--- src/rtl/ad9361_tx_burst_gate_pkg.sv ---
// ad9361_tx_burst_gate_pkg
// Shared definitions for the AD9361 TX burst gate: channel count, sample
// type, FSM state encodings (3-bit, legacy-compatible) and the gain width
// helper used to size the ramp gain bus.
package ad9361_tx_burst_gate_pkg;

  localparam int unsigned NCH    = 4;
  localparam int unsigned SAMP_W = 12;

  typedef logic signed [SAMP_W-1:0] samp_t;

  // state     | meaning
  // S_IDLE    | no burst, zeros on every tick, tx_active low
  // S_LEAD    | PA settling zeros, tx_active high
  // S_RAMP_UP | popping payload, gain rising 0..N-1
  // S_ON      | popping payload at unity gain
  // S_RAMP_DOWN | replaying held sample, gain falling N-1..0
  // S_TAIL    | trailing zeros before tx_active drops
  localparam logic [2:0] S_IDLE      = 3'd0;
  localparam logic [2:0] S_LEAD      = 3'd1;
  localparam logic [2:0] S_RAMP_UP   = 3'd2;
  localparam logic [2:0] S_ON        = 3'd3;
  localparam logic [2:0] S_RAMP_DOWN = 3'd4;
  localparam logic [2:0] S_TAIL      = 3'd5;

  // Gain must reach N = 2^log2_len exactly, so it needs one extra bit.
  function automatic int unsigned gain_width(input int unsigned log2_len);
    return log2_len + 1;
  endfunction

endpackage

--- src/rtl/ad9361_tx_burst_gate_if.sv ---
// ad9361_tx_burst_gate_if
// Groups the packetised input stream and the DAC-rate output stream.
//   in_valid/in_ready/in_last  input handshake, in_last marks final payload
//   data_i_in/data_q_in        4 channels of signed 12-bit I/Q payload
//   valid_out                  one-cycle strobe per emitted sample
//   data_i_out/data_q_out      4 channels of signed 12-bit I/Q output
// master: upstream source / downstream sink side. slave: the burst gate.
interface ad9361_tx_burst_gate_if;
  import ad9361_tx_burst_gate_pkg::*;

  logic                in_valid;
  logic                in_ready;
  logic                in_last;
  samp_t [NCH-1:0]     data_i_in;
  samp_t [NCH-1:0]     data_q_in;
  logic                valid_out;
  samp_t [NCH-1:0]     data_i_out;
  samp_t [NCH-1:0]     data_q_out;

  modport master (
    output in_valid, in_last, data_i_in, data_q_in,
    input  in_ready, valid_out, data_i_out, data_q_out
  );

  modport slave (
    input  in_valid, in_last, data_i_in, data_q_in,
    output in_ready, valid_out, data_i_out, data_q_out
  );

endinterface

--- src/rtl/ad9361_tx_burst_gate_ramp_mul.sv ---
// ad9361_tx_ramp_mul
// Scales one I/Q pair by an unsigned gain g: out = (x * g) >>> LOG2_RAMP_LEN.
// Two register stages: product (loaded by ld_prod) and shifted output
// (loaded by ld_out). With g = 2^LOG2_RAMP_LEN the result is exactly x.
// Ports: clk, rst_n (async active-low), ld_prod, ld_out, gain,
//        i_in/q_in (signed), i_out/q_out (signed, registered).
module ad9361_tx_ramp_mul
  import ad9361_tx_burst_gate_pkg::*;
#(
  parameter int unsigned LOG2_RAMP_LEN = 3,
  localparam int unsigned GW = gain_width(LOG2_RAMP_LEN),
  localparam int unsigned PW = SAMP_W + GW + 1
)(
  input  logic          clk,
  input  logic          rst_n,
  input  logic          ld_prod,
  input  logic          ld_out,
  input  logic [GW-1:0] gain,
  input  samp_t         i_in,
  input  samp_t         q_in,
  output samp_t         i_out,
  output samp_t         q_out
);

  logic signed [GW:0]   g_s;
  logic signed [PW-1:0] p_i;
  logic signed [PW-1:0] p_q;
  logic                 unused_bits;

  assign g_s = $signed({1'b0, gain});

  // Selecting bits [LOG2 +: SAMP_W] of the signed product is the arithmetic
  // right shift (floor); |x*g| <= |x|*N keeps the result within SAMP_W.
  assign unused_bits = ^{p_i[LOG2_RAMP_LEN-1:0], p_i[PW-1:LOG2_RAMP_LEN+SAMP_W],
                         p_q[LOG2_RAMP_LEN-1:0], p_q[PW-1:LOG2_RAMP_LEN+SAMP_W]};

  always_ff @(posedge clk or negedge rst_n) begin
    if (!rst_n) begin
      p_i   <= '0;
      p_q   <= '0;
      i_out <= '0;
      q_out <= '0;
    end else begin
      if (ld_prod) begin
        p_i <= PW'(i_in) * PW'(g_s);
        p_q <= PW'(q_in) * PW'(g_s);
      end
      if (ld_out) begin
        i_out <= p_i[LOG2_RAMP_LEN +: SAMP_W];
        q_out <= p_q[LOG2_RAMP_LEN +: SAMP_W];
      end
    end
  end

endmodule

--- src/rtl/ad9361_tx_burst_gate.sv ---
// ad9361_tx_burst_gate
// Converts a packetised 4-channel I/Q stream into a continuous DAC-rate
// stream, framing each burst as lead zeros, ramp-up, payload, ramp-down,
// tail zeros, and holds tx_active high for the whole framed burst.
// Ports: clk, rst_n (async active-low), samp_en (DAC tick), bus (stream
//        interface, slave side), tx_active, underflow (sticky),
//        burst_count / underflow_count (saturating 16-bit statistics).
// Build option: define AD9361_TX_BURST_STATS_EN to generate the statistics
// counters; otherwise both count ports read 0.
module ad9361_tx_burst_gate
  import ad9361_tx_burst_gate_pkg::*;
#(
  parameter int unsigned LOG2_RAMP_LEN = 3,
  parameter int unsigned LEAD_SAMPLES  = 16,
  parameter int unsigned TAIL_SAMPLES  = 16
)(
  input  logic                  clk,
  input  logic                  rst_n,
  input  logic                  samp_en,
  ad9361_tx_burst_gate_if.slave bus,
  output logic                  tx_active,
  output logic                  underflow,
  output logic [15:0]           burst_count,
  output logic [15:0]           underflow_count
);

  localparam int unsigned GW = gain_width(LOG2_RAMP_LEN);
  localparam logic [GW-1:0] G_UNITY = {1'b1, {LOG2_RAMP_LEN{1'b0}}};
  localparam logic [LOG2_RAMP_LEN-1:0] K_LAST = '1;

  logic [2:0]               state, state_nxt;
  logic [LOG2_RAMP_LEN-1:0] ramp_k, ramp_nxt;
  logic [15:0]              tick_cnt, tick_nxt;
  logic [GW-1:0]            gain;
  logic                     sel_held;
  logic                     pop;
  logic                     starve;
  logic                     clear_held;
  logic                     v1;
  samp_t [NCH-1:0]          held_i;
  samp_t [NCH-1:0]          held_q;

  assign bus.in_ready = samp_en & ((state == S_RAMP_UP) | (state == S_ON));
  assign tx_active    = (state != S_IDLE);

  // gain stays 0 outside RAMP_UP/ON/RAMP_DOWN, so those ticks emit zeros.
  always_comb begin
    state_nxt  = state;
    ramp_nxt   = ramp_k;
    tick_nxt   = tick_cnt;
    gain       = '0;
    sel_held   = 1'b0;
    pop        = 1'b0;
    starve     = 1'b0;
    clear_held = 1'b0;
    case (state)
      S_IDLE: begin
        if (bus.in_valid) begin
          state_nxt  = S_LEAD;
          tick_nxt   = 16'(LEAD_SAMPLES - 1);
          clear_held = 1'b1;
        end
      end
      S_LEAD: begin
        if (samp_en) begin
          if (tick_cnt == '0) begin
            state_nxt = S_RAMP_UP;
            ramp_nxt  = '0;
          end else begin
            tick_nxt = tick_cnt - 16'd1;
          end
        end
      end
      S_RAMP_UP, S_ON: begin
        if (samp_en) begin
          gain = (state == S_ON) ? G_UNITY : {1'b0, ramp_k};
          if (bus.in_valid) begin
            pop = 1'b1;
            if (bus.in_last) begin
              state_nxt = S_RAMP_DOWN;
              ramp_nxt  = '0;
            end else if (state == S_RAMP_UP) begin
              if (ramp_k == K_LAST) begin
                state_nxt = S_ON;
                ramp_nxt  = '0;
              end else begin
                ramp_nxt = ramp_k + 1'b1;
              end
            end
          end else begin
            // Starved: replay the held sample at the current gain, then fade out.
            starve    = 1'b1;
            sel_held  = 1'b1;
            state_nxt = S_RAMP_DOWN;
            ramp_nxt  = '0;
          end
        end
      end
      S_RAMP_DOWN: begin
        if (samp_en) begin
          sel_held = 1'b1;
          gain     = {1'b0, ~ramp_k};
          if (ramp_k == K_LAST) begin
            state_nxt = S_TAIL;
            tick_nxt  = 16'(TAIL_SAMPLES - 1);
            ramp_nxt  = '0;
          end else begin
            ramp_nxt = ramp_k + 1'b1;
          end
        end
      end
      S_TAIL: begin
        if (samp_en) begin
          if (tick_cnt == '0) begin
            state_nxt = S_IDLE;
          end else begin
            tick_nxt = tick_cnt - 16'd1;
          end
        end
      end
      default: state_nxt = S_IDLE;
    endcase
  end

  always_ff @(posedge clk or negedge rst_n) begin
    if (!rst_n) begin
      state         <= S_IDLE;
      ramp_k        <= '0;
      tick_cnt      <= '0;
      underflow     <= 1'b0;
      held_i        <= '0;
      held_q        <= '0;
      v1            <= 1'b0;
      bus.valid_out <= 1'b0;
    end else begin
      state         <= state_nxt;
      ramp_k        <= ramp_nxt;
      tick_cnt      <= tick_nxt;
      v1            <= samp_en;
      bus.valid_out <= v1;
      if (starve) underflow <= 1'b1;
      if (clear_held) begin
        held_i <= '0;
        held_q <= '0;
      end else if (pop) begin
        held_i <= bus.data_i_in;
        held_q <= bus.data_q_in;
      end
    end
  end

  for (genvar c = 0; c < NCH; c++) begin : g_ch
    samp_t x_i, x_q, y_i, y_q;
    assign x_i = sel_held ? held_i[c] : bus.data_i_in[c];
    assign x_q = sel_held ? held_q[c] : bus.data_q_in[c];

    ad9361_tx_ramp_mul #(.LOG2_RAMP_LEN(LOG2_RAMP_LEN)) u_mul (
      .clk     (clk),
      .rst_n   (rst_n),
      .ld_prod (samp_en),
      .ld_out  (v1),
      .gain    (gain),
      .i_in    (x_i),
      .q_in    (x_q),
      .i_out   (y_i),
      .q_out   (y_q)
    );

    assign bus.data_i_out[c] = y_i;
    assign bus.data_q_out[c] = y_q;
  end

`ifdef AD9361_TX_BURST_STATS_EN
  logic        burst_done;
  logic [15:0] burst_cnt_q;
  logic [15:0] uf_cnt_q;

  assign burst_done = samp_en && (state == S_TAIL) && (tick_cnt == '0);

  always_ff @(posedge clk or negedge rst_n) begin
    if (!rst_n) begin
      burst_cnt_q <= '0;
      uf_cnt_q    <= '0;
    end else begin
      if (burst_done && (burst_cnt_q != 16'hFFFF)) burst_cnt_q <= burst_cnt_q + 16'd1;
      if (starve && (uf_cnt_q != 16'hFFFF))        uf_cnt_q    <= uf_cnt_q + 16'd1;
    end
  end

  assign burst_count     = burst_cnt_q;
  assign underflow_count = uf_cnt_q;
`else
  assign burst_count     = 16'd0;
  assign underflow_count = 16'd0;
`endif

endmodule
--- src/flat_wrapper.sv ---
// flat-port wrapper written by rule: the top's interface ports become plain ports
module ad9361_tx_burst_gate_flat import ad9361_tx_burst_gate_pkg::*;
#(
  parameter int unsigned LOG2_RAMP_LEN = 3,
  parameter int unsigned LEAD_SAMPLES  = 16,
  parameter int unsigned TAIL_SAMPLES  = 16
)
  (clk, rst_n, samp_en, tx_active, underflow, burst_count, underflow_count, bus_in_valid, bus_in_last, bus_data_i_in, bus_data_q_in, bus_in_ready, bus_valid_out, bus_data_i_out, bus_data_q_out);
  ad9361_tx_burst_gate_if bus_i ();
  input  logic clk;
  input  logic rst_n;
  input  logic samp_en;
  output logic tx_active;
  output logic underflow;
  output logic [15:0] burst_count;
  output logic [15:0] underflow_count;
  input wire logic [$bits(bus_i.in_valid)-1:0] bus_in_valid;
  input wire logic [$bits(bus_i.in_last)-1:0] bus_in_last;
  input wire logic [$bits(bus_i.data_i_in)-1:0] bus_data_i_in;
  input wire logic [$bits(bus_i.data_q_in)-1:0] bus_data_q_in;
  output wire logic [$bits(bus_i.in_ready)-1:0] bus_in_ready;
  output wire logic [$bits(bus_i.valid_out)-1:0] bus_valid_out;
  output wire logic [$bits(bus_i.data_i_out)-1:0] bus_data_i_out;
  output wire logic [$bits(bus_i.data_q_out)-1:0] bus_data_q_out;
  assign bus_i.in_valid = bus_in_valid;
  assign bus_i.in_last = bus_in_last;
  assign bus_i.data_i_in = bus_data_i_in;
  assign bus_i.data_q_in = bus_data_q_in;
  assign bus_in_ready = bus_i.in_ready;
  assign bus_valid_out = bus_i.valid_out;
  assign bus_data_i_out = bus_i.data_i_out;
  assign bus_data_q_out = bus_i.data_q_out;
  ad9361_tx_burst_gate #(.LOG2_RAMP_LEN(LOG2_RAMP_LEN), .LEAD_SAMPLES(LEAD_SAMPLES), .TAIL_SAMPLES(TAIL_SAMPLES)) u_core (.clk(clk), .rst_n(rst_n), .samp_en(samp_en), .bus(bus_i), .tx_active(tx_active), .underflow(underflow), .burst_count(burst_count), .underflow_count(underflow_count));
endmodule
--- config.mk ---
export PLATFORM = asap7
export DESIGN_NAME = ad9361_tx_burst_gate_flat
export DESIGN_NICKNAME = d
export VERILOG_FILES = /design/src/rtl/ad9361_tx_burst_gate_pkg.sv /design/src/rtl/ad9361_tx_burst_gate_if.sv /design/src/rtl/ad9361_tx_burst_gate_ramp_mul.sv /design/src/rtl/ad9361_tx_burst_gate.sv /design/src/flat_wrapper.sv
export SDC_FILE = /design/constraint.sdc
export NUM_CORES = 1
export LEC_CHECK = 0
export BUFFER_PORTS_ARGS = -buffer_cell BUFx4_ASAP7_75t_R
export CAP_MARGIN = 25
export CORE_MARGIN = 1.5
export CORE_UTILIZATION = 35
export CORNER = BC
export CTS_CLUSTER_SIZE = 30
export DETAILED_ROUTE_END_ITERATION = 10
export PLACE_DENSITY_LB_ADDON = 0.3
export SLEW_MARGIN = 20
export SYNTH_ARGS = -nofsm -noshare
export SYNTH_HDL_FRONTEND = slang
export SYNTH_HIERARCHICAL = 1
export SYNTH_MINIMUM_KEEP_SIZE = 0
export SYNTH_SLANG_ARGS = --single-unit
export TNS_END_PERCENT = 30
--- constraint.sdc ---
# times in ps, capacitances in fF
create_clock -name clk -period 570 [get_ports clk]
set_input_delay 28.5 -clock clk [delete_from_list [all_inputs] [get_ports clk]]
set_output_delay 28.5 -clock clk [all_outputs]
set_load 1 [all_outputs]
---- Word level (Yosys, flattened, before mapping) ----
Index checks and enable logic that the tools add are counted.
operators by class
  $add $sub $neg .......................... 2
  multipliers ............................. 8
  eq/ne operators ......................... 18
  mux-type cells .......................... 51
  bitwise operators ....................... 3
  reduce and logical (&&, ||, !) cells .... 11
operator list
  kind                     number
  $mux W48                 4
  $mul A12 B5 Y15          8
  $mux W12                 8
  $mux W16                 5
  $mux W3                  19
  $pmux W16 S3             1
  $logic_not A16 Y1        1
  $sub A16 B1 Y16 const B  1
  $pmux W3 S5              1
  $ne A2 B2 Y1 const B     6
  $reduce_and A6 Y1        2
  $reduce_and A10 Y1       1
  $eq A3 B3 Y1 const B     3
  $pmux W3 S3              1
  $reduce_bool A3 Y1       3
  $mux W1                  8
  $mux W4                  2
  $ne A2 B1 Y1 const B     4
  $ne A4 B3 Y1 const B     2
  $pmux W4 S2              1
  $eq A3 B2 Y1 const B     2
  $reduce_or A2 Y1         2
  $add A3 B1 Y3 const B    1
  $eq A3 B1 Y1 const B     1
  other kinds (6)          6
storage, ports and cells
  flip-flop bits (word level) ............. 337
  input port bits ......................... 101
  output and inout bits ................... 132
  word-level logic and storage cells ...... 123

---- Logic depth before layout (Yosys ltp) ----
Gate-level depths: netlist of the first run.
  depth after elaboration ................. 7
  gate-level depth with buffers ........... 25
  depth with buffers taken out ............ 22

---- Modules after synthesis ----
The synthesis of the first run kept the hierarchy.
modules (own cells, without submodules)
  module                                          instances  cells each  area an instance (µm²)
  ad9361_tx_ramp_mul at u_core.g_ch[1].u_mul ...  2          601         76.720
  ad9361_tx_burst_gate                            1          837         106.871
  ad9361_tx_ramp_mul at u_core.g_ch[0].u_mul      1          597         76.122
  ad9361_tx_ramp_mul at u_core.g_ch[3].u_mul      1          592         75.452

---- Worst setup path after synthesis of the first run ----
Ideal clock, no wire load.
  kind .................................... reg2reg
  start point ............................. register u_core.state[1]
  end point ............................... register u_core.g_ch[1].u_mul.p_i[13]
  library setup time ...................... 14.7 ps
  data arrival time ....................... 580.7 ps
  required time ........................... 555.3 ps
  setup slack ............................. -25.3 ps
  stages on the path, launching flop included .. 23
  path buffers ............................ 4
  period minus slack after synthesis ...... 595.3 ps
  path through ............................ DFFASRHQNx1 INVx5 AND3x4 BUFx2 AND2x2 BUFx3 BUFx2 BUFx2 NAND2x1 XNOR2x2 FAx1 INVx1 FAx1 INVx1 FAx1 MAJx2 MAJx2 OA211x2 OA22x2 MAJx2 MAJx2 XNOR2x1 AO21x2
on the way
  longest elaborated chain between the ends .. 5
  elaborated cells between the ends (all ways) .. 10
  those cells by class .................... 1 x mul; 3 x eq/ne; 5 x mux; 1 x reduce/logical
RTL lines
  what                      RTL line                                                text
  start, declared           ad9361_tx_burst_gate.sv:31                              logic [2:0] state, state_nxt;
  start signal, assigned    ad9361_tx_burst_gate.sv:136                             state <= state_nxt;
  $eq A3 B2 Y1              ad9361_tx_burst_gate.sv:56, ad9361_tx_burst_gate.sv:76
  $mux W4                   ad9361_tx_burst_gate.sv:76                              gain = (state == S_ON) ? G_UNITY : {1'b0, ramp_k};
  $mux W4                   ad9361_tx_burst_gate.sv:75                              if (samp_en) begin
  $pmux W4 S2 (*)           ad9361_tx_burst_gate.sv:56                              case (state)
  named net u_core.gain[3]  ad9361_tx_burst_gate.sv:34                              logic [GW-1:0] gain;
  $mul A12 B5 Y15 (*)       ad9361_tx_burst_gate_ramp_mul.sv:45                     p_i <= PW'(i_in) * PW'(g_s);
  end signal, assigned      ad9361_tx_burst_gate_ramp_mul.sv:45
  end, declared             ad9361_tx_burst_gate_ramp_mul.sv:26                     logic signed [PW-1:0] p_i;
Mark *: on every way through the listed nets, which the timed path passes. The rest lies on a longest branch.
A chain may end at the register's enable or synchronous reset.

---- Worst setup path after layout of the first run ----
  start point ............................. register u_core.state[1]
  end point ............................... register u_core.g_ch[0].u_mul.p_i[14]
on the way
  longest elaborated chain between the ends .. 5
  elaborated cells between the ends (all ways) .. 10
  those cells by class .................... 1 x mul; 3 x eq/ne; 5 x mux; 1 x reduce/logical
RTL lines
  what                             RTL line                             text
  $eq A3 B2 Y1                     ad9361_tx_burst_gate.sv:56
  $reduce_or A2 Y1                 ad9361_tx_burst_gate.sv:56
  $pmux W1 S2 (*)                  ad9361_tx_burst_gate.sv:56
  $mux W12 (*)                     ad9361_tx_burst_gate.sv:154          assign x_i = sel_held ? held_i[c] : bus.data_i_in[c];
  named net u_core.g_ch[0].x_i[4]  ad9361_tx_burst_gate.sv:153          samp_t x_i, x_q, y_i, y_q;
  $mul A12 B5 Y15 (*)              ad9361_tx_burst_gate_ramp_mul.sv:45
  end signal, assigned             ad9361_tx_burst_gate_ramp_mul.sv:45
  end, declared                    ad9361_tx_burst_gate_ramp_mul.sv:26
Marked as above.

==> impl_metrics.env, run 1 <==
export IMPL_ant_nets=0
export IMPL_drt_first_pass_iters=4
export IMPL_top_layer="M5"
export IMPL_hold_violations=0
export IMPL_wirelength_m2_mm=3.854
export IMPL_rrSetupSlack_ps=11
export IMPL_p_sw_share_pct=37.72
export IMPL_cp_max_fo=26
export IMPL_ios=233
export IMPL_p_per_area_nw_per_um2=7517
export IMPL_ys_seq_area_share_pct=28.81
export IMPL_cts_path_max_buffers=3
export IMPL_maxSlewHeadroom_pct=33.11
export IMPL_drt_drc_violations_left=0
export IMPL_tightest_slew_ps=214.0
export IMPL_hold_depth=4
export IMPL_ys_top_cells_by_area="DFFASRHQNx1, FAx1, XNOR2x2, AND2x2, NAND2x1"
export IMPL_grt_max_degree=74
export IMPL_tns_ps=0
export IMPL_gp_congestion=0.5487
export IMPL_clock_sinks=313
export IMPL_clock_fmax_mhz=1788
export IMPL_cts_buffers=20
export IMPL_synthCells=3228
export IMPL_fin_crit_ps=559.3
export IMPL_power_frac_clock_pct=19.2
export IMPL_hold_start="bus_data_q_in[20]"
export IMPL_cp_arrival_ps=617
export IMPL_cts_root_buf="BUFx8"
export IMPL_synth_area_sq_um=411.9
export IMPL_path_clk_slew_ps=16
export IMPL_synth_top_flop_cell="DFFASRHQNx1"
export IMPL_fillCellCount=6019
export IMPL_r2r_start="u_core/state[1]"
export IMPL_postRouteWirelength_mm=9.258
export IMPL_status="finished, final reports clean"
export IMPL_routedWlPerCell_microns=2.125
export IMPL_portBuffers=200
export IMPL_layout_drive_gt1_share_pct=41.05
export IMPL_async_flop_share_pct=100.0
export IMPL_place_ws_ps=-2.175
export IMPL_required_ps=628
export IMPL_switching_power_mw=1.384
export IMPL_drt_vias_per_instance=6.835
export IMPL_r2r_end="u_core/g_ch[0].u_mul/p_i[14]"
export IMPL_synth_seq_cells=313
export IMPL_hp_class="in -> reg"
export IMPL_fin_crit_sh_pct=98.13
export IMPL_power_internal_mw=2.284
export IMPL_synth_top_cell_area_share_pct=28.81
export IMPL_drtIter0Drc=661
export IMPL_yosysUniqueCellTypes=57
export IMPL_vias=29780
export IMPL_power_share_combinational_pct=49.2
export IMPL_synth_top_cell_by_area="DFFASRHQNx1"
export IMPL_start_kind="register"
export IMPL_wl_m4_microns=634
export IMPL_grt_pass1_wl_mm=14.38
export IMPL_peakVddDrop_uv=2637
export IMPL_start_util_pct=35.31
export IMPL_pwr_share_seq_pct=31.6
export IMPL_cp_end_kind="register"
export IMPL_ff_latch_area_sq_um=118.7
export IMPL_multi_input_area_sq_um=256.8
export IMPL_grt_overflow=0
export IMPL_cts_tree="done"
export IMPL_finalSetupViolCount=0
export IMPL_die_y_microns=37.30
export IMPL_worst_r2r_cell_count=21
export IMPL_leakage_nw=318.8
export IMPL_final_max_slew_viol_count=0
export IMPL_setup_ws_ps=10.67
export IMPL_criticalPathCategory="reg -> reg"
export IMPL_n_antenna_cell=0
export IMPL_dieArea_sq_um=1392
export IMPL_die_w_microns=37.30
export IMPL_fin_skew_ps=7.068
export IMPL_fin_nets=4297
export IMPL_dr_wl_m3_mm=4.578
export IMPL_fp_coreArea_sq_um=1167
export IMPL_areaGrowthSynthToFinish_pct=18.48
export IMPL_track_usage_pct=7.786
export IMPL_min_to="u_core/held_q[20]"
export IMPL_dp_hpwl_mm=6.647
export IMPL_maxCapViolations=0
export IMPL_grt_pass1_vias=27060
export IMPL_htree_levels=1
export IMPL_synth_area_per_cell_sq_um=0.1276
export IMPL_rsz0062_at_grt="yes"
export IMPL_ys_warn_count=37
export IMPL_insertion_delay_ps=76
export IMPL_num_rows=126
## final cells by class
type	count	area share (%)
Clock inverter	6	0.2062
Tie cell	345	3.092
Tap cell	316	1.888
Timing Repair Buffer	656	12.41
Sequential cell	313	24.31
Clock buffer	29	1.551
Inverter	433	3.914
Multi-Input combinational cell	2259	52.63
## Yosys cell counts (all sizes together) (4+ instances only)
cell type and count:
AND2 301, AND3 203, AND4 23, AND5 25, AO21 266, AO22 8, AO221 9, AO31 9
AO32 27, AOI21 73, AOI22 7, BUF 217, DFFASRHQN 313, FA 168, INV 433, MAJ 60
NAND2 279, NOR2 145, OA21 207, OA211 25, OA22 13, OA222 9, OA31 12, OAI21 25
OAI22 8, OR2 33, OR3 36, OR4 13, OR5 4, TIEHI 5, XNOR2 186, XOR2 72
## per-stage QoR
stage | cell area, sq um | util [%] | power (mW) | hold slack (ps) | instances
3_3_place_gp | 450.7 | 38.64 | 2.850 | 38.27 | 3980
3_5_place_dp | 451.2 | 38.68 | 2.859 | 37.95 | 3982
5_1_grt | 488.0 | 41.83 | 3.804 | 1.222 | 4357
6_report | 488.0 | 41.83 | 3.668 | 6.469 | 4357
4_1_cts | 476.7 | 40.86 | 3.611 | 0.8496 | 4249
2_1_floorplan | 426.9 | - | 2.586 | 11.60 | 3567
## worst max-delay path by stage
stage	from	endpoint	slack (ps)
after global routing	u_core/state[1]	u_core/g_ch[1].u_mul/p_i[14]	-5
after floorplan	u_core/state[1]	u_core/g_ch[1].u_mul/p_i[13]	-2
final	u_core/state[1]	u_core/g_ch[0].u_mul/p_i[14]	11
after global placement	u_core/state[1]	u_core/g_ch[3].u_mul/p_i[13]	0.4
after CTS	u_core/state[1]	u_core/g_ch[3].u_mul/p_q[11]	1
after detailed placement	u_core/state[1]	u_core/g_ch[3].u_mul/p_i[13]	-2
## registers in the layout, indices dropped and copies added (netlist names)
name / cells
u_core/g_ch.u_mul/i_out: 48
u_core/g_ch.u_mul/p_i: 48
u_core/g_ch.u_mul/p_q: 48
u_core/g_ch.u_mul/q_out: 48
u_core/held_i: 48
u_core/held_q: 48
u_core/tick_cnt: 16
u_core/ramp_k: 3
u_core/state: 3
u_core/bus.valid_out: 1
u_core/underflow: 1
u_core/v1: 1
## power groups by stage
stage,clock network (mW),registers (mW),logic (mW)
2_1_floorplan,0,1.16,1.43
3_3_place_gp,0,1.18,1.67
3_5_place_dp,0,1.18,1.68
4_1_cts,0.716,1.16,1.73
5_1_grt,0.740,1.17,1.89
6_report,0.703,1.16,1.81
## placed cells by master, fill, tap and decap left out, drive strengths merged, types with 2 or more instances in the layout
cell type,Yosys,final
AND3,203,203
MAJ,60,60
AO221,9,9
AOI221,2,2
OAI21,25,25
OA21,207,207
OR3,36,36
FA,168,168
OAI22,8,8
AO22,8,8
OR5,4,4
OR2,33,33
OA31,12,12
AOI21,73,73
AO31,9,9
TIEHI,5,313
OA211,25,25
XOR2,72,72
OA221,3,3
AO32,27,27
CKINVDC,0,2
AND5,25,25
DFFASRHQN,313,313
NOR2,145,145
AOI211,3,3
AOI22,7,7
XNOR2,186,186
AO33,2,2
OA22,13,13
BUF,217,685
AND4,23,23
TIELO,1,32
OR4,13,13
NAND2,279,279
OA222,9,9
INV,433,437
AO21,266,266
AND2,301,301
## per-layer routing
layer / global-route usage (%) / up-vias
M4: 1.304 / 177
M6: 0 / 0
M2: 19.45 / 17090
M5: 1.166 / 0
M3: 15.85 / 1187
M1: - / 11320
M7: 0 / -
## critical path, stage by stage, from the launching register on
cell         delay, ps
DFFASRHQNx1         53
BUFx6f              21
OR3x1               20
AO21x2              28
BUFx3               19
BUFx10              19
BUFx4               36
NOR2x1               9
AO21x1              21
AND2x2              18
XNOR2x2             27
FAx1                17
INVx1               13
FAx1                73
OA22x2              34
OR4x1               26
OA211x2             27
OA21x2              14
OR2x2               17
AO31x2              16
XNOR2x1              8
OA21x2              16
## kinds of logic after synthesis
kind of cell,after synthesis,synth area share [%]
adders and majority gates,228,10.24
other,6,0.06372
AOI/OAI and AO/OA,710,18.72
and+or+nand+nor,1063,23.20
buffers and inverters,650,8.899
xor gates and xnor gates,258,10.08
DFF,313,28.81
## timing repair
action | 4_1_cts | 5_1_grt
resized for setup | 0 | 24
hold buffers | 231 | 2
gates cloned | 0 | 5
endpoints found under the setup margin | 3 | 24
setup buffers | 1 | 97
hold endpoints to repair | 186 | 2
pin swaps | 3 | 73
Note: power is estimated with default switching activity, not from simulation.
==> run 2: changes to the inputs <==
--- a/config.mk
+++ b/config.mk
@@ -7,12 +7,12 @@
 export LEC_CHECK = 0
 export BUFFER_PORTS_ARGS = -buffer_cell BUFx4_ASAP7_75t_R
 export CAP_MARGIN = 25
-export CORE_MARGIN = 1.5
+export CORE_MARGIN = 1
 export CORE_UTILIZATION = 35
 export CORNER = BC
 export CTS_CLUSTER_SIZE = 30
 export DETAILED_ROUTE_END_ITERATION = 10
-export PLACE_DENSITY_LB_ADDON = 0.3
+export PLACE_DENSITY = 0.63
 export SLEW_MARGIN = 20
 export SYNTH_ARGS = -nofsm -noshare
 export SYNTH_HDL_FRONTEND = slang
==> run 2 against run 1 <==
Maximum frequency is essentially flat. Clock skew down 0.45 ps. Non-clock buffer count decreased by 50. Sequential share of layout area increased by 0.27 points. Routed wire length shrank 3.5%. Register-to-register slack about the same. Utilization down 0.39 points. Die area is 5.3% lower. Hold slack better by 0.93 ps. Critical endpoint is now u_core/g_ch[3].u_mul/p_q[11].
==> impl_metrics.env, run 2 (synthesized netlist as in run 1, its figures left out) <==
export IMPL_leakage_nw=308.2
export IMPL_path_clk_slew_ps=14
export IMPL_drt_vias_per_instance=6.850
export IMPL_die_y_microns=36.30
export IMPL_postRouteWirelength_mm=8.938
export IMPL_drtIter0Drc=890
export IMPL_routedWlPerCell_microns=2.075
export IMPL_cts_path_max_buffers=3
export IMPL_maxSlewHeadroom_pct=33.49
export IMPL_fin_crit_ps=559.6
export IMPL_drt_first_pass_iters=6
export IMPL_vias=29510
export IMPL_cts_tree="done"
export IMPL_clock_sinks=313
export IMPL_insertion_delay_ps=72
export IMPL_design_area_sq_um=482.7
export IMPL_start_util_pct=35.36
export IMPL_fin_skew_ps=6.622
export IMPL_clock_fmax_mhz=1787
export IMPL_cp_max_fo=17
export IMPL_grt_overflow=0
export IMPL_wirelength_m2_mm=3.605
export IMPL_cts_buffers=20
export IMPL_drt_drc_violations_left=0
export IMPL_fillCellCount=5873
export IMPL_n_antenna_cell=0
export IMPL_grt_pass1_vias=27160
export IMPL_cp_end_kind="register"
export IMPL_top_layer="M6"
export IMPL_fin_util_pct=41.44
export IMPL_fin_nets=4247
export IMPL_status="finished, final reports clean"
export IMPL_mostFrequentLayoutCell="INVx1"
export IMPL_maxCapViolations=0
export IMPL_final_max_slew_viol_count=0
export IMPL_htree_levels=1
export IMPL_grt_max_degree=74
export IMPL_p_per_area_nw_per_um2=7506
export IMPL_criticalPathCategory="reg -> reg"
export IMPL_gp_congestion=0.5647
export IMPL_dieArea_sq_um=1318
export IMPL_portBuffers=200
export IMPL_areaGrowthSynthToFinish_pct=17.19
export IMPL_ios=233
export IMPL_die_w_microns=36.30
export IMPL_track_usage_pct=8.028
export IMPL_tns_ps=0
export IMPL_dr_wl_m3_mm=4.489
export IMPL_ant_nets=0
export IMPL_wl_m4_microns=631
export IMPL_cp_arrival_ps=616
export IMPL_finalSetupViolCount=0
export IMPL_hold_violations=0
export IMPL_layout_drive_gt1_share_pct=40.21
export IMPL_hp_class="in -> reg"
export IMPL_start_kind="register"
export IMPL_required_ps=626
export IMPL_rsz0062_at_grt="yes"
export IMPL_post_dp_cell_area_sq_um=450.5
export IMPL_dp_hpwl_mm=6.463
export IMPL_peakVddDrop_uv=2790
export IMPL_tightest_slew_ps=212.8
export IMPL_num_rows=126
export IMPL_fin_crit_sh_pct=98.17
export IMPL_final_cell_mix="INVx1, DFFASRHQNx1, TIEHIx1"
export IMPL_cts_root_buf="BUFx8"
export IMPL_grt_pass1_wl_mm=14.04
export IMPL_fp_coreArea_sq_um=1165
==> run 2: cell count changes in the layout (fill, tap and decap cells not counted), moves of 3 or more <==
cell	previous run	this run
AO21x2	19	16
BUFx12f	6	3
AO21x1	247	250
INVx5	1	5
BUFx3	177	130
BUFx6f	29	22
AND3x1	196	199
BUFx2	238	247
==> run 2: critical path: stages (launching register included) <==
cell	delay [ps]
DFFASRHQNx1	48
BUFx6f	21
INVx5	11
NAND2x2	11
NOR2x1	8
OA211x2	31
BUFx6f	21
BUFx3	25
AND2x2	18
XNOR2x2	27
FAx1	30
INVx1	14
FAx1	84
MAJx2	35
MAJx2	22
MAJx2	21
MAJx2	22
MAJx2	22
MAJx2	21
XOR2x2	24
OA21x2	15
==> run 2: cell type report <==
| type | instances | area [sq um] | area share [%] |
|---|---|---|---|
| well taps | 316 | 9.215 | 1.909 |
| flip-flops and latches | 313 | 118.7 | 24.58 |
| tie cells | 345 | 15.09 | 3.126 |
| repair buffers | 606 | 55.04 | 11.40 |
| clock inverters | 11 | 2.012 | 0.4168 |
| clock buffers | 25 | 6.853 | 1.420 |
| multi-input cells | 2259 | 256.7 | 53.19 |
| inverters | 433 | 19.11 | 3.960 |
==> run 2: timing repair <==
action / 4_1_cts / 5_1_grt
setup buffers: 2 / 40
pin swaps: 1 / 28
resized for setup: 0 / 12
endpoints found under the setup margin: 1 / 22
gates cloned: 0 / 4
endpoints found under the hold margin: 159 / 4
hold buffers: 239 / 4
==> run 2: worst paths after layout <==
kind | start | endpoint | slack (ps) | cells after the start
setup reg to reg | u_core/state[1] | u_core/g_ch[3].u_mul/p_q[11] | 10 | 20
min in group asynchronous | rst_n | u_core/held_i[31] | 10 | 5
setup / recovery | u_core/state[1] | u_core/g_ch[3].u_mul/p_q[11] | 10 | 20
max in group asynchronous | rst_n | u_core/held_q[2] | 487 | 6
hold / removal | bus_data_i_in[33] | u_core/held_i[33] | 7 | 5
hold reg to reg | u_core/tick_cnt[15] | u_core/tick_cnt[15] | 40 | 1
==> run 2: report_power, final <==
group          switching, mW  total, mW  internal (mW)
registers              0.162       1.16          0.997
clock network          0.341      0.695          0.354
logic                  0.889       1.77          0.879
total                   1.39       3.62           2.23
==> run 2: stage by stage <==
stage                     power, mW  setup WS (ps)  hold slack [ps]  std cells
after floorplan               2.586         -1.768            11.60       3567
after global placement        2.838          1.662            32.64       3975
after detailed placement      2.849          1.893            32.47       3979
after CTS                     3.597          1.244          0.04063       4256
after global routing          3.758         -4.693            1.223       4308
final                         3.623          10.41            7.401       4308
==> run 2: routing by layer <==
layer  GRT usage [%]  up-vias
M1                 -    11220
M5             1.317        2
M3             16.58     1215
M6                 0        0
M4             1.337      199
M2             19.79    16870
M7                 0        -
==> run 3: changes to the inputs <==
--- a/config.mk
+++ b/config.mk
@@ -12,7 +12,6 @@
 export CORNER = BC
 export CTS_CLUSTER_SIZE = 30
 export DETAILED_ROUTE_END_ITERATION = 10
-export PLACE_DENSITY = 0.63
 export SLEW_MARGIN = 20
 export SYNTH_ARGS = -nofsm -noshare
 export SYNTH_HDL_FRONTEND = slang
==> run 3 against run 2 <==
Via count shrank 0.54%. Die area is the same. Sequential cell count is the same. Maximum frequency grew 0.95%. Final cell count shrank 0.67%. Cell area shrank 0.49%. Sequential share of layout area grew 0.12 points. Sequential power is essentially flat. Routed wire length grew 0.86%. Register-to-register slack gained 5 ps. Hold slack lost 0.52 ps. Total power shrank 0.62%. Highest routed layer is now M5.
==> impl_metrics.env, run 3 (synthesized netlist as in run 1, its figures left out) <==
export IMPL_hp_class="in -> reg"
export IMPL_setup_ws_ps=15.68
export IMPL_maxCapViolations=0
export IMPL_design_area_sq_um=480.3
export IMPL_dp_hpwl_mm=6.498
export IMPL_insertion_delay_ps=74
export IMPL_peakVddDrop_uv=2784
export IMPL_portBuffers=200
export IMPL_mostFrequentLayoutCell="INVx1"
export IMPL_grt_pass1_vias=27070
export IMPL_fin_crit_sh_pct=97.25
export IMPL_grt_max_degree=85
export IMPL_path_clk_slew_ps=15
export IMPL_p_per_area_nw_per_um2=7496
export IMPL_fp_coreArea_sq_um=1165
export IMPL_rrSetupSlack_ps=16
export IMPL_dp_cells=3960
export IMPL_tightest_slew_ps=224.6
export IMPL_rsz0062_at_grt="yes"
export IMPL_num_rows=126
export IMPL_ios=233
export IMPL_fin_skew_ps=7.973
export IMPL_critPathLaunch="u_core/state[1]"
export IMPL_fin_cells=4279
export IMPL_htree_levels=1
export IMPL_cp_max_fo=32
export IMPL_start_kind="register"
export IMPL_drt_drc_violations_left=0
export IMPL_areaGrowthSynthToFinish_pct=16.62
export IMPL_post_dp_cell_area_sq_um=449.1
export IMPL_finalSetupViolCount=0
export IMPL_drt_first_pass_iters=5
export IMPL_cp_end_kind="register"
export IMPL_drtIter0Drc=710
export IMPL_required_ps=626
export IMPL_track_usage_pct=8.114
export IMPL_fin_util_pct=41.24
export IMPL_status="finished, final reports clean"
export IMPL_cts_path_max_buffers=3
export IMPL_drt_vias_per_instance=6.859
export IMPL_worst_r2r_cell_count=19
export IMPL_cts_buffers=21
export IMPL_slowest_stage="FAx1"
export IMPL_r2r_end="u_core/g_ch[2].u_mul/p_i[13]"
export IMPL_tns_ps=0
export IMPL_hold_violations=0
export IMPL_fin_crit_ps=554.3
export IMPL_die_w_microns=36.30
export IMPL_clock_fmax_mhz=1804
export IMPL_dieArea_sq_um=1318
export IMPL_r2r_start="u_core/state[1]"
export IMPL_cp_arrival_ps=610
export IMPL_clock_sinks=313
export IMPL_layout_drive_gt1_share_pct=39.84
export IMPL_leakage_nw=306.7
export IMPL_endpoint="u_core/g_ch[2].u_mul/p_i[13]"
export IMPL_n_antenna_cell=0
export IMPL_start_util_pct=35.36
export IMPL_crit_chain="BUFx6f > OR3x1 > AO21x2 > BUFx10 > BUFx6f > NOR2x1 > AO21x1 > AND2x2 > XNOR2x2 > FAx1 > INVx1 > FAx1 > OA22x2 > OA211x2 > OA22x2 > MAJx2 > MAJx2 > XNOR2x1 > AO21x2"
export IMPL_final_max_slew_viol_count=0
export IMPL_grt_overflow=0
export IMPL_ant_nets=0
export IMPL_die_y_microns=36.30
export IMPL_slowest_delay_ps=86
export IMPL_place_ws_ps=-0.8428
export IMPL_routedWlPerCell_microns=2.107
export IMPL_maxSlewHeadroom_pct=29.81
export IMPL_cts_root_buf="BUFx8"
export IMPL_final_cell_mix="INVx1, DFFASRHQNx1, TIEHIx1"
export IMPL_postRouteWirelength_mm=9.015
export IMPL_cts_tree="done"
export IMPL_vias=29350
export IMPL_criticalPathCategory="reg -> reg"
export IMPL_fin_nets=4218
export IMPL_grt_pass1_wl_mm=14.13
export IMPL_gp_congestion=0.5642
[run 3: cell count changes in the layout (fill, tap and decap cells not counted), sizes merged]
cell     before  now
BUF         631  600
CKINVDC       4    2
INV         440  444
[run 3: routing by layer]
metal	global-route usage [%]	wire, microns	up-vias	part of all wire, %
M1	-	-	11160	-
M2	20.20	3736	16830	41
M3	16.80	4510	1172	50
M4	1.165	577	180	6.4
M5	1.232	189	0	2.1
M6	0	0	0	0
M7	0	0	-	0
[run 3: timing repair]
item	in CTS	in global routing
pin swaps	2	33
hold buffers	219	1
setup buffers	4	52
gates resized for setup	0	18
endpoints found under the setup margin	6	21
cloned	0	1
hold endpoints to repair	162	1
[run 3: layout make-up]
class | instances | area, sq um
tie cells | 345 | 15.09
inverters | 433 | 19.10
multi-input cells | 2259 | 256.9
fillers | 6082 | 684.4
well taps | 316 | 9.215
flip-flops and latches | 313 | 118.7
clock inverters | 13 | 1.633
clock buffers | 24 | 6.619
repair buffers | 576 | 53.13
[run 3: worst max-delay path: cells and delay by family (launching register included)]
kind                     cells  cell delay (ps)
AO/OA/AOI/OAI                6              145
XOR/XNOR                     2               36
adder cells (fa/ha/maj)      4              157
buffers and inverters        4               86
flip-flops                   1               45
AND/OR/NAND/NOR              3               49
[run 3: through the flow]
step	hold WS [ps]	power [mW]
floorplan	11.60	2.586
global placement	35.51	2.837
CTS	0.02700	3.573
detailed placement	34.94	2.846
global route	0.8992	3.733
finish	6.879	3.601
[run 3: where the power goes]
group          total [mW]  internal (mW)  switching, mW
sequential           1.16          0.998          0.159
clock               0.679          0.342          0.337
combinational        1.76          0.872          0.892
total                3.60           2.21           1.39
[run 3: worst min-delay path by stage]
stage,start,end,slack [ps],cells past startpoint
2_1_floorplan,rst_n,u_core/bus.valid_out,12,0
3_3_place_gp,rst_n,u_core/g_ch[1].u_mul/i_out[0],36,1
3_5_place_dp,rst_n,u_core/g_ch[1].u_mul/i_out[0],35,1
4_1_cts,bus_data_i_in[2],u_core/held_i[2],0.03,5
5_1_grt,bus_data_i_in[20],u_core/held_i[20],0.9,4
6_report,bus_data_i_in[16],u_core/held_i[16],7,5
